==> src/rtl/pe_pkg.sv <==
// Shared types and packet layout helpers for the partial-sum packetizer.
// Optional parity MSB is enabled by defining PE_PKTZ_PARITY_EN.
package pe_pkg;

  typedef enum logic {
    ST_FILL = 1'b0,
    ST_SEND = 1'b1
  } pe_state_e;

  localparam int LANES  = 3;
  localparam int SEQ_W  = 2;
  localparam int LAST_W = 1;
  localparam int TS_W   = 1;
  localparam int DIR_W  = 1;

`ifdef PE_PKTZ_PARITY_EN
  localparam int PAR_W = 1;
`else
  localparam int PAR_W = 0;
`endif

  // Header starts directly above the three lanes.
  function automatic int hdr_off_f(input int fw);
    return LANES * fw;
  endfunction

  function automatic int hdr_w_f(input int hw);
    return DIR_W + 2 * hw + TS_W + LAST_W + SEQ_W;
  endfunction

  function automatic int pkt_w_f(input int fw, input int hw);
    return hdr_off_f(fw) + hdr_w_f(hw) + PAR_W;
  endfunction

endpackage

==> src/rtl/pe_pkt_lane_buf.sv <==
// Three-lane fill register: words land in lane0, lane1, lane2 in order of arrival.
module pe_pkt_lane_buf
  import pe_pkg::*;
#(
  parameter int FILTER_WIDTH = 8
) (
  input  logic                    clk,
  input  logic                    rst_n,
  input  logic                    wr_en,
  input  logic [FILTER_WIDTH-1:0] wr_data,
  input  logic                    wr_ts,
  input  logic                    clr,
  output logic [FILTER_WIDTH-1:0] lane0,
  output logic [FILTER_WIDTH-1:0] lane1,
  output logic [FILTER_WIDTH-1:0] lane2,
  output logic [1:0]              lane_cnt,
  output logic                    lane0_ts
);

  always_ff @(posedge clk or negedge rst_n) begin
    if (!rst_n) begin
      lane0    <= '0;
      lane1    <= '0;
      lane2    <= '0;
      lane_cnt <= 2'd0;
      lane0_ts <= 1'b0;
    end else if (clr) begin
      // Clearing on transmit keeps unfilled lanes of the next packet at zero.
      lane0    <= '0;
      lane1    <= '0;
      lane2    <= '0;
      lane_cnt <= 2'd0;
      lane0_ts <= 1'b0;
    end else if (wr_en) begin
      case (lane_cnt)
        2'd0: begin
          lane0    <= wr_data;
          lane0_ts <= wr_ts;
        end
        2'd1:    lane1 <= wr_data;
        default: lane2 <= wr_data;
      endcase
      lane_cnt <= lane_cnt + 2'd1;
    end
  end

endmodule

==> src/rtl/pe_packetizer.sv <==
// Packs up to three partial-sum words into one routed packet with a fixed header.
// Defining PE_PKTZ_PARITY_EN adds an even-parity MSB over the rest of the packet.
module pe_packetizer
  import pe_pkg::*;
#(
  parameter int FILTER_WIDTH = 8,
  parameter int HOP_W        = 2,
  parameter int DIRECTION    = 0,
  parameter int X_HOP        = 0,
  parameter int Y_HOP        = 0
) (
  input  logic                                    clk,
  input  logic                                    rst_n,
  input  logic                                    in_valid,
  output logic                                    in_ready,
  input  logic [FILTER_WIDTH-1:0]                 in_data,
  input  logic                                    in_timestep,
  input  logic                                    in_last,
  output logic                                    pkt_valid,
  input  logic                                    pkt_ready,
  output logic [pkt_w_f(FILTER_WIDTH, HOP_W)-1:0] pkt_data,
  output logic                                    err
);

  localparam int PKT_W  = pkt_w_f(FILTER_WIDTH, HOP_W);
  localparam int BODY_W = hdr_off_f(FILTER_WIDTH) + hdr_w_f(HOP_W);

  pe_state_e state, state_nxt;

  logic                    rdy_en;
  logic [SEQ_W-1:0]        seq;
  logic                    last_hdr;
  logic                    accept;
  logic                    close;
  logic                    send;
  logic [FILTER_WIDTH-1:0] lane0, lane1, lane2;
  logic [1:0]              lane_cnt;
  logic                    lane0_ts;
  logic [BODY_W-1:0]       pkt_body;
  logic [PKT_W-1:0]        pkt_word;

  assign in_ready  = rdy_en && (state == ST_FILL);
  assign pkt_valid = (state == ST_SEND);
  assign accept    = in_valid && in_ready;
  assign close     = accept && (in_last || (lane_cnt == 2'd2));
  assign send      = pkt_valid && pkt_ready;

  pe_pkt_lane_buf #(
    .FILTER_WIDTH(FILTER_WIDTH)
  ) u_lane_buf (
    .clk     (clk),
    .rst_n   (rst_n),
    .wr_en   (accept),
    .wr_data (in_data),
    .wr_ts   (in_timestep),
    .clr     (send),
    .lane0   (lane0),
    .lane1   (lane1),
    .lane2   (lane2),
    .lane_cnt(lane_cnt),
    .lane0_ts(lane0_ts)
  );

  always_ff @(posedge clk or negedge rst_n) begin
    if (!rst_n) state <= ST_FILL;
    else        state <= state_nxt;
  end

  always_comb begin
    state_nxt = state;
    case (state)
      ST_FILL: if (close)     state_nxt = ST_SEND;
      ST_SEND: if (pkt_ready) state_nxt = ST_FILL;
      default:                state_nxt = ST_FILL;
    endcase
  end

  // in_ready is held low until the first clock edge after reset release.
  always_ff @(posedge clk or negedge rst_n) begin
    if (!rst_n) rdy_en <= 1'b0;
    else        rdy_en <= 1'b1;
  end

  always_ff @(posedge clk or negedge rst_n) begin
    if (!rst_n) begin
      last_hdr <= 1'b0;
      seq      <= '0;
      err      <= 1'b0;
    end else begin
      if (close) last_hdr <= in_last;
      if (send)  seq <= last_hdr ? '0 : seq + 1'b1;
      if (accept && (lane_cnt != 2'd0) && (in_timestep != lane0_ts)) err <= 1'b1;
    end
  end

  assign pkt_body = {DIR_W'(DIRECTION), HOP_W'(X_HOP), HOP_W'(Y_HOP),
                     lane0_ts, last_hdr, seq, lane2, lane1, lane0};

`ifdef PE_PKTZ_PARITY_EN
  function automatic logic even_par(input logic [BODY_W-1:0] v);
    return ^v;
  endfunction

  assign pkt_word = {even_par(pkt_body), pkt_body};
`else
  assign pkt_word = pkt_body;
`endif

  // Outside SEND the packet bus is driven to zero so reset and idle read as 0.
  assign pkt_data = (state == ST_SEND) ? pkt_word : '0;

endmodule

==> config.mk <==
export PLATFORM = asap7
export DESIGN_NAME = pe_packetizer
export DESIGN_NICKNAME = d
export VERILOG_FILES = /design/src/rtl/pe_pkg.sv /design/src/rtl/pe_pkt_lane_buf.sv /design/src/rtl/pe_packetizer.sv
export SDC_FILE = /design/constraint.sdc
export NUM_CORES = 1
export LEC_CHECK = 0
export ABC_AREA = 1
export BUFFER_PORTS_ARGS = -buffer_cell BUFx2_ASAP7_75t_R
export CAP_MARGIN = 40
export CORE_MARGIN = 1.2
export CORE_UTILIZATION = 55
export CORNER = BC
export CTS_CLUSTER_DIAMETER = 30
export CTS_CLUSTER_SIZE = 40
export DETAILED_ROUTE_END_ITERATION = 8
export PLACE_DENSITY = 0.88
export SYNTH_ARGS = -nofsm -noshare
export SYNTH_HDL_FRONTEND = slang
export SYNTH_SLANG_ARGS = --single-unit
==> constraint.sdc <==
# times in ps, capacitances in fF
create_clock -name clk -period 190 [get_ports clk]
set_clock_uncertainty 15 [all_clocks]
set_input_delay 9.5 -clock clk [delete_from_list [all_inputs] [get_ports clk]]
set_output_delay 9.5 -clock clk [all_outputs]
set_load 5 [all_outputs]
==> metrics.txt, run 1 <==
status completed; M4 Use GR 3.11%; Mapped Area 28.7 um^2; Final Hold Fails 0; drt drc 0; Boundary Pins 50; Setup Viol. Count Final 0; chip width 9.63 um; library cells used by synthesis 20; DRT iter0 DRCs 34; hold crit path type primary input to flip-flop; number of global-route vias before repair 2,054; first-pass GRT wire length 935 um; r2r startpoint pkt_valid$_DFF_PN0_; post-route ant nets 0; gr usage total 8.08%; worst path required time 166 ps; Worst Hold Path Cells 5; Peak Freq 5310 MHz; largest net degree at the start of global routing 34; drt pass-1 iters 2; Seq cells post-synth 33; leakage 19.6 nW; overall routed net length 570 um; H-Tree Depth 2; Longest Clk Path Bufs 2; routed via count 2,080; RePlAce Congestion 0.499; crit path max fanout 21; CTS buffer count 5; num rows 26; Die ar. 92.7 um^2; Area contributors post-synth DFFASRHQNx1, OAI21x1, NAND2x1; Primary FF master, synth DFFASRHQNx1; core box area 50.4 um^2; Post-Synthesis Cells 206; P per Cell Area 34,300 nW/um^2; R2R setup slack 6 ps; Clock Sinks 33; worst skew pair latency 39 ps; Initial Util 57.0%; Synth Warn # 1; Tcrit/Tclk final 99.2%; Routed wire per std cell 1.51 um; Peak VDD IR 0.00640 V; sequential cell area fraction in the yosys report 43.5%; CP startpoint pkt_valid$_DFF_PN0_; Final Core Density 76.7%; Root Driver BUFx2; Yosys top cell area share 43.5%; RR Endpoint u_lane_buf.lane2[7]$_DFFE_PN0P_; Worst Reg2Reg Path Length in Cells 6; Worst Max-Slew Pin Slew 112 ps; Async SR Flop Fraction 100%; CTS tree built; Critical Path AT 164 ps; Final Critical Period 188 ps; Pins Over Slew Limit 0; FILL cells 250; vias per cell 5.52; Die Y-Extent 9.63 um; Worst setup endpoint pkt_data[16]; CP endpoint kind output pin; ANT cells 0; Mapped Avg Cell Area 0.139 um^2; setup TNS 0 ps; Layout area overhead 34.7%; DP Wirelength 411 um; total of max-cap violations 0; RSZ-0062 raised after global routing yes; grt total ovfl 0; Post-synth top cells NAND2x1, DFFASRHQNx1, OAI21x1; top-count cell post-synth NAND2x1; # nets final 338; slew margin rel. 65.1%; M3 usage 16.6%; I/O Buffers 44; M2 Use GR 16.8%; grt peak-use layer M2; Synth area leader DFFASRHQNx1; Worst setup SP type flip-flop; Crit Path Class flip-flop to output pin; CTS clock-pin slew for the worst setup and hold paths 23 ps; share of cells above drive strength 1 38.5%
[report_power, final]
part	switching, mW	leakage (nW)	internal (mW)
Sequential	0.112	3.74	0.419
Combinational	0.400	15.4	0.252
Clock	0.0905	0.370	0.0521
[area by class of cell]
type	count	area, um^2	share of cell area [%]
multi-input combinational	134	14.0	36.2
sequential	33	12.5	32.3
timing repair buffer	87	7.17	18.5
tie	39	1.71	4.41
tap	52	1.52	3.92
inverter	24	1.17	3.01
clock buffer	7	0.510	1.32
clock inverter	1	0.0875	0.226
[logic make-up after synthesis]
family,share of synthesized area (%)
AO/OA/AOI/OAI,16.1
XOR/XNOR,0.558
buffers and inverters,7.97
flip-flops,43.5
other,0.304
AND/OR/NAND/NOR,31.5
[timing repair]
action                                  CTS  global route
endpoints found under the setup margin   36            19
resized for setup                         2            11
hold endpoints to repair                 65             0
pin swaps                                 0             1
setup buffers                             1             1
hold buffers                             30             0
[critical path, stage by stage (launching register included)]
cell	delay, ps
DFFASRHQNx1	48
BUFx6f	20
BUFx12f	16
NOR2x1	11
BUFx2	21
[registers in the layout, indices dropped and copies added (netlist names)]
signal / flops
seq: 2
u_lane_buf.lane_cnt: 2
u_lane_buf.lane2: 8
last_hdr: 1
u_lane_buf.lane1: 8
u_lane_buf.lane0: 8
rdy_en: 1
err: 1
pkt_valid: 1
u_lane_buf.lane0_ts: 1
[metrics by stage]
step | instances | hold slack [ps] | power [mW] | area, um^2 | setup slack [ps]
after floorplan | 243 | -22.4 | 1.04 | 30.4 | 0.312
after global placement | 337 | 9.25 | 1.14 | 35.2 | -2.36
after detailed placement | 337 | 9.61 | 1.15 | 35.2 | -5.21
after CTS | 376 | 1.95 | 1.31 | 38.2 | 1.98
after global routing | 377 | 3.25 | 1.37 | 38.7 | -2.16
final | 377 | 4.09 | 1.33 | 38.7 | 1.61
[worst min path at each step]
stage | from | end | slack [ps]
6_report | pkt_ready | pkt_valid$_DFF_PN0_ | 4
3_3_place_gp | in_last | last_hdr$_DFFE_PN0P_ | 9
2_1_floorplan | rst_n | err$_DFFE_PN0P_ | -22
3_5_place_dp | in_last | last_hdr$_DFFE_PN0P_ | 10
5_1_grt | pkt_ready | pkt_valid$_DFF_PN0_ | 3
4_1_cts | pkt_ready | pkt_valid$_DFF_PN0_ | 2
[layout by cell type, fill, tap and decap left out]
cell,count
BUFx6f,6
NAND2x2,12
AND2x2,8
BUFx3,11
AND3x1,1
TIEHIx1,34
INVx2,1
BUFx2,75
INVx8,1
AOI21x1,3
TIELOx1,5
NAND3x1,1
XOR2x2,1
INVx1,22
DFFASRHQNx1,33
BUFx12f,1
NOR2x1,28
NOR2x2,7
INVx4,1
AO21x1,5
BUFx4f,1
OAI21x1,33
NAND2x1,35
[per-layer routing]
| layer | part of all wire [%] | wire (um) |
|---|---|---|
| M2 | 34 | 196 |
| M3 | 49 | 280 |
| M4 | 11 | 63 |
| M5 | 5.1 | 29 |
| M6 | 0 | 0 |
| M7 | 0 | 0 |
(Power assumes the default switching activity.)
==> inputs of run 2 (changes only) <==
==> constraint.sdc (replaced) <==
# times in ps, capacitances in fF
create_clock -name clk -period 190 [get_ports clk]
set_clock_uncertainty 15 [all_clocks]
set_input_delay 28.5 -clock clk [delete_from_list [all_inputs] [get_ports clk]]
set_output_delay 28.5 -clock clk [all_outputs]
set_load 5 [all_outputs]
==> run 2 against run 1 <==
  * The run now ends with negative setup slack unresolved
  * Register-to-register slack got worse by 4 ps
  * Global-route usage about the same
  * Final area barely moved
  * Final cell count fell by 4.0%
  * First-iteration DRC count shrank 18%
  * Clock power up 42%
  * Worst setup slack lost 8.6 ps
  * Core utilization barely moved
  * Worst hold slack worse by 1.3 ps
  * Largest power group unchanged
  * Highest routed layer unchanged
==> metrics.txt, run 2 (synthesis gave the netlist of run 1 again) <==
number of global-route vias before repair 1,965 (was 2,054); Crit Path Class flip-flop to output pin (unchanged); top sig layer M5 (unchanged); Setup WS pre-CTS -6.46 ps (was -5.21 ps); total of max-cap violations 0 (unchanged); slew margin rel. 63.5% (was 65.1%); first-pass GRT wire length 918 um (was 935 um); largest net degree at the start of global routing 34 (unchanged); worst path required time 147 ps (was 166 ps); post-route ant nets 0 (unchanged); fin worst setup slack -6.98 ps (was 1.61 ps); r2r startpoint rdy_en$_DFF_PN0_ (was pkt_valid$_DFF_PN0_); Final Hold Fails 0 (unchanged); chip width 9.63 um (unchanged); RePlAce Congestion 0.493 (was 0.499); Longest Clk Path Bufs 2 (unchanged); num rows 26 (unchanged); fin cells 362 (was 377); Final Instance Area 38.7 um^2 (about the same); CTS buffer count 5 (unchanged); failing checks negative setup slack; vias per cell 5.67 (was 5.52); DP Area 35.1 um^2 (was 35.2 um^2); Worst setup SP type flip-flop (unchanged); grt total ovfl 0 (unchanged); Fin Hold WS 2.83 ps (was 4.09 ps); Worst setup endpoint pkt_data[26] (was pkt_data[16]); Peak Freq 5080 MHz (was 5310 MHz); drt pass-1 iters 2 (unchanged); M4 wire length 67 um (was 63 um); Final Power 1.41 mW (was 1.33 mW); routed via count 2,053 (was 2,080); drt drc 0 (unchanged); Setup Viol. Count Final 28 (was 0); Worst Reg2Reg Path Length in Cells 6 (unchanged); share of cells above drive strength 1 35.5% (was 38.5%); Root Driver BUFx2 (unchanged); Boundary Pins 50 (unchanged); Inst Count DP 336 (was 337); overall routed net length 593 um (was 570 um); leakage 20.8 nW (was 19.6 nW); Critical Path AT 153 ps (was 164 ps); status finished with violations (was completed); RSZ-0062 raised after global routing yes (unchanged); DRT iter0 DRCs 28 (was 34); ANT cells 0 (unchanged); largest registers u_lane_buf.lane0 (8), u_lane_buf.lane1 (8), u_lane_buf.lane2 (8) (unchanged); R2R setup slack 2 ps (was 6 ps); Routed wire per std cell 1.64 um (was 1.51 um); H-Tree Depth 2 (unchanged); RR Endpoint pkt_valid$_DFF_PN0_ (was u_lane_buf.lane2[7]$_DFFE_PN0P_); M2 WL 189 um (was 196 um); gr usage total 8.03% (was 8.08%); CTS tree built (unchanged); P per Cell Area 36,500 nW/um^2 (was 34,300 nW/um^2); Initial Util 57.0% (unchanged); Peak VDD IR 0.00775 V (was 0.00640 V); commonest non-fill, non-tap cell in the layout BUFx3 (was BUFx2); Die Y-Extent 9.63 um (unchanged); Pins Over Slew Limit 0 (unchanged); hold crit path type primary input to flip-flop (unchanged); core box area 50.4 um^2 (unchanged); Tcrit/Tclk final 104% (was 99.2%); Worst Max-Slew Pin Slew 117 ps (was 112 ps); I/O Buffers 44 (unchanged); Layout area overhead 34.6% (was 34.7%); CTS clock-pin slew for the worst setup and hold paths 23 ps (about the same); worst skew pair latency 38 ps (was 39 ps); CP endpoint kind output pin (unchanged); Die ar. 92.7 um^2 (unchanged); routed wl M3 303 um (was 280 um); Final Critical Period 197 ps (was 188 ps); # nets final 323 (was 338); Clock Sinks 33 (unchanged); crit path max fanout 10 (was 21); CP startpoint pkt_valid$_DFF_PN0_ (unchanged); most frequent cells in the layout BUFx3, NAND2x1, TIEHIx1, OAI21x1, DFFASRHQNx1 (was BUFx2, NAND2x1, TIEHIx1, OAI21x1, DFFASRHQNx1); DP Wirelength 421 um (was 411 um)
==> run 2: changes by cell type in the layout (fill, tap and decap cells not counted) <==
cell	previous run	this run
BUFx12	0	2
BUFx6f	6	12
BUFx3	11	37
BUFx4f	1	0
INVx4	1	0
BUFx2	75	28
==> run 2: final cells by class <==
| class | count | area (um^2) |
|---|---|---|
| Multi-Input combinational cell | 134 | 14.0 |
| Tie cell | 39 | 1.71 |
| Fill cell | 241 | 11.7 |
| Sequential cell | 33 | 12.5 |
| Timing Repair Buffer | 72 | 6.85 |
| Clock buffer | 8 | 0.904 |
| Inverter | 24 | 1.17 |
| Tap cell | 52 | 1.52 |
==> run 2: critical path, cell delays in order (launching register included) <==
cell and delay (ps):
DFFASRHQNx1 45, BUFx6f 19, BUFx6f 19, NOR2x1 10, BUFx3 19
==> run 2: worst min path at each step <==
stage | start | slack, ps | end | cells past startpoint
4_1_cts | in_timestep | 0.2 | u_lane_buf.lane0_ts$_DFFE_PN0P_ | 4
3_5_place_dp | u_lane_buf.lane0[1]$_DFFE_PN0P_ | 25 | u_lane_buf.lane0[1]$_DFFE_PN0P_ | 1
3_3_place_gp | u_lane_buf.lane0[7]$_DFFE_PN0P_ | 25 | u_lane_buf.lane0[7]$_DFFE_PN0P_ | 1
5_1_grt | in_data[6] | 1 | u_lane_buf.lane2[6]$_DFFE_PN0P_ | 4
2_1_floorplan | rst_n | -3 | err$_DFFE_PN0P_ | 0
6_report | pkt_ready | 3 | seq[1]$_DFFE_PN0P_ | 3
==> run 2: repair_timing <==
item                       4_1_cts  5_1_grt
setup buffers                    4        5
hold buffers                     6        2
gates resized for setup         33       12
hold endpoints to repair        37        2
pin swaps                        0        2
gates cloned                     0        1
setup endpoints to repair       37       48
==> run 2: report_power, final <==
part           internal [mW]  switching [mW]
Sequential             0.419           0.115
Clock                  0.113          0.0902
Combinational          0.270           0.407
Total                  0.801           0.613
==> run 2: per-stage QoR <==
stage	setup TNS, ps	util, %
CTS	-223	74.3
detailed placement	-54.3	69.7
global placement	-16.9	69.7
global route	-260	76.7
finish	-104	76.7
floorplan	0	-
==> run 2: metal layers <==
metal,global-route usage [%],vias to the layer above
M1,-,788
M2,16.1,1097
M4,3.47,34
M6,0,0
M7,0,-
M3,16.5,134
M5,3.19,0
==> inputs of run 3 (changes only) <==
--- a/config.mk
+++ b/config.mk
@@ -9,12 +9,12 @@
 export BUFFER_PORTS_ARGS = -buffer_cell BUFx2_ASAP7_75t_R
 export CAP_MARGIN = 40
 export CORE_MARGIN = 1.2
-export CORE_UTILIZATION = 55
+export CORE_UTILIZATION = 50
 export CORNER = BC
 export CTS_CLUSTER_DIAMETER = 30
 export CTS_CLUSTER_SIZE = 40
 export DETAILED_ROUTE_END_ITERATION = 8
-export PLACE_DENSITY = 0.88
+export PLACE_DENSITY = 0.84
 export SYNTH_ARGS = -nofsm -noshare
 export SYNTH_HDL_FRONTEND = slang
 export SYNTH_SLANG_ARGS = --single-unit
==> constraint.sdc (replaced) <==
# times in ps, capacitances in fF
create_clock -name clk -period 170 [get_ports clk]
set_clock_uncertainty 15 [all_clocks]
set_input_delay 25.5 -clock clk [delete_from_list [all_inputs] [get_ports clk]]
set_output_delay 25.5 -clock clk [all_outputs]
set_load 5 [all_outputs]
==> run 3 against run 2 <==
  * Worst setup slack got worse by 20 ps
  * Worst hold slack worse by 4.3 ps
  * Largest cell class unchanged
  * Critical path depth stayed put
  * Power up 21%
  * Highest routed layer unchanged
  * The run ends with negative hold slack, negative setup slack unresolved
  * Sequential cell count stayed put
==> metrics.txt, run 3 (synthesis gave the netlist of run 1 again) <==
slew margin rel. 65.7% (was 63.5%); crit-path cells BUFx6f > BUFx12f > NOR2x1 > BUFx3 (was BUFx6f > BUFx6f > NOR2x1 > BUFx3); num rows 27 (was 26); Worst setup endpoint pkt_data[8] (was pkt_data[26]); first-pass GRT wire length 1110 um (was 918 um); share of cells above drive strength 1 52.6% (was 35.5%); status finished with violations (unchanged); r2r startpoint pkt_valid$_DFF_PN0_ (was rdy_en$_DFF_PN0_); commonest non-fill, non-tap cell in the layout BUFx6f (was BUFx3); Final Critical Period 197 ps; crit path max fanout 7 (was 10); total of max-cap violations 0 (unchanged); combinational fraction of design power 52.9% (was 47.9%); largest net degree at the start of global routing 34 (unchanged); M3 usage 19.4% (was 16.5%); chip width 9.98 um (was 9.63 um); Final Core Density 82.4% (was 76.7%); grt total ovfl 0 (unchanged); Boundary Pins 50 (unchanged); Initial Util 52.5% (was 57.0%); core box area 54.7 um^2 (was 50.4 um^2); DP Area 36.8 um^2 (was 35.1 um^2); Flop pwr share 36.7% (was 37.8%); Fin Hold WS -1.42 ps (was 2.83 ps); M4 Use GR 2.78% (was 3.47%); CP max stage delay 49 ps (was 45 ps); Peak VDD IR 0.0101 V (was 0.00775 V); Die ar. 99.6 um^2 (was 92.7 um^2); CTS clock-pin slew for the worst setup and hold paths 24 ps (was 23 ps); Worst Max-Slew Pin Slew 110 ps (was 117 ps); Worst setup SP type flip-flop (unchanged); routed via count 2,249 (was 2,053); drt pass-1 iters 4 (was 2); worst skew pair latency 38 ps (about the same); ANT cells 0 (unchanged); RR Endpoint u_lane_buf.lane2[7]$_DFFE_PN0P_ (was pkt_valid$_DFF_PN0_); Final Instance Area 45.1 um^2 (was 38.7 um^2); Internal Pwr Total 0.930 mW (was 0.801 mW); DP Wirelength 435 um (was 421 um); Clock Sinks 33 (unchanged); hold crit path type primary input to async pin (was primary input to flip-flop); # nets final 340 (was 323); overall routed net length 716 um (was 593 um); Switching Power 0.787 mW (was 0.613 mW); fin worst setup slack -27.4 ps (was -6.98 ps); Worst Reg2Reg Path Length in Cells 8 (was 6); CTS buffer count 5 (unchanged); H-Tree Depth 2 (unchanged); failing checks negative hold slack, negative setup slack (was negative setup slack); Pins Over Slew Limit 0 (unchanged); Tcrit/Tclk final 116%; Critical Path AT 157 ps (was 153 ps); RePlAce Congestion 0.526 (was 0.493); leakage 28.2 nW (was 20.8 nW); post-route ant nets 0 (unchanged); vias per cell 5.90 (was 5.67); Final Power 1.72 mW (was 1.41 mW); Crit Path Class flip-flop to output pin (unchanged); grt peak-use layer M3 (unchanged); Net Sw Frac 45.8% (was 43.3%); CTS tree built (unchanged); Setup Viol. Count Final 60 (was 28); CP max stage cell DFFASRHQNx1 (unchanged); Routed wire per std cell 1.88 um (was 1.64 um); CP startpoint pkt_valid$_DFF_PN0_ (unchanged); RSZ-0062 raised after global routing yes (unchanged); DRT iter0 DRCs 8 (was 28); Peak Freq 5070 MHz; Root Driver BUFx2 (unchanged); M2 Use GR 18.2% (was 16.1%); drt drc 0 (unchanged); most frequent cells in the layout BUFx6f, NAND2x2, TIEHIx1, OAI21x1, DFFASRHQNx1 (was BUFx3, NAND2x1, TIEHIx1, OAI21x1, DFFASRHQNx1); worst path required time 130 ps (was 147 ps); largest registers u_lane_buf.lane0 (8), u_lane_buf.lane1 (8), u_lane_buf.lane2 (8) (unchanged); Clk pwr share 10.4% (was 14.4%); gr usage total 8.96% (was 8.03%); number of global-route vias before repair 2,208 (was 1,965); R2R setup slack -23 ps (was 2 ps); setup TNS -1253 ps (was -104 ps); Die Y-Extent 9.98 um (was 9.63 um); Final Hold Fails 1 (was 0); P per Cell Area 38,100 nW/um^2 (was 36,500 nW/um^2); Longest Clk Path Bufs 2 (unchanged); CP endpoint kind output pin (unchanged); I/O Buffers 44 (unchanged); fin cells 381 (was 362); Layout area overhead 56.8% (was 34.6%); Inst Count DP 349 (was 336)
-- run 3: power groups by stage --
stage          Clock [mW]  Combinational, mW  Sequential, mW
3_5_place_dp            0              0.716           0.611
6_report            0.179              0.908           0.630
4_1_cts             0.177              0.862           0.617
2_1_floorplan           0              0.580           0.595
5_1_grt             0.186              0.941           0.639
3_3_place_gp            0              0.709           0.608
-- run 3: stage by stage --
step	hold WS, ps	worst slack (ps)
after floorplan	-6.40	-18.7
after global routing	-0.139	-32.1
after CTS	1.35	-26.2
after detailed placement	24.5	-15.8
after global placement	24.5	-11.6
final	-1.42	-27.4
-- run 3: timing repair --
action | in CTS | in global routing
setup buffers | 10 | 1
cloned | 6 | 0
resized for setup | 118 | 31
hold endpoints to repair | 38 | 0
hold buffers | 8 | 0
pin swaps | 24 | 18
endpoints found under the setup margin | 56 | 60
-- run 3: worst max-delay path, delay by kind of cell (launching register included) --
family	cells	cell delay [ps]
flip-flops	1	49
buffers and inverters	3	59
AND/OR/NAND/NOR	1	8
-- run 3: layer usage --
metal  up-vias  wire length (um)
M7           -                 0
M6           0                 0
M5           0                27
M4          31                74
M3         171               390
M2        1225               224
M1         822                 -
-- run 3: worst min-delay path by stage --
stage                                      end  slack [ps]                             from  cells past startpoint
2_1_floorplan                  err$_DFFE_PN0P_          -6                            rst_n                      0
3_3_place_gp   u_lane_buf.lane0[5]$_DFFE_PN0P_          25  u_lane_buf.lane0[5]$_DFFE_PN0P_                      1
3_5_place_dp   u_lane_buf.lane0[4]$_DFFE_PN0P_          24  u_lane_buf.lane0[4]$_DFFE_PN0P_                      1
4_1_cts                     seq[1]$_DFFE_PN0P_           1                            rst_n                      2
5_1_grt                     seq[1]$_DFFE_PN0P_        -0.1                            rst_n                      2
6_report                    seq[1]$_DFFE_PN0P_          -1                            rst_n                      2
-- run 3: final cells by class --
| type | count | area [um^2] |
|---|---|---|
| flip-flops and latches | 33 | 12.5 |
| well taps | 54 | 1.57 |
| fillers | 221 | 9.65 |
| repair buffers | 88 | 10.6 |
| tie cells | 39 | 1.71 |
| clock buffers | 7 | 0.612 |
| clock inverters | 1 | 0.0729 |
| multi-input cells | 135 | 16.9 |
| inverters | 24 | 1.17 |
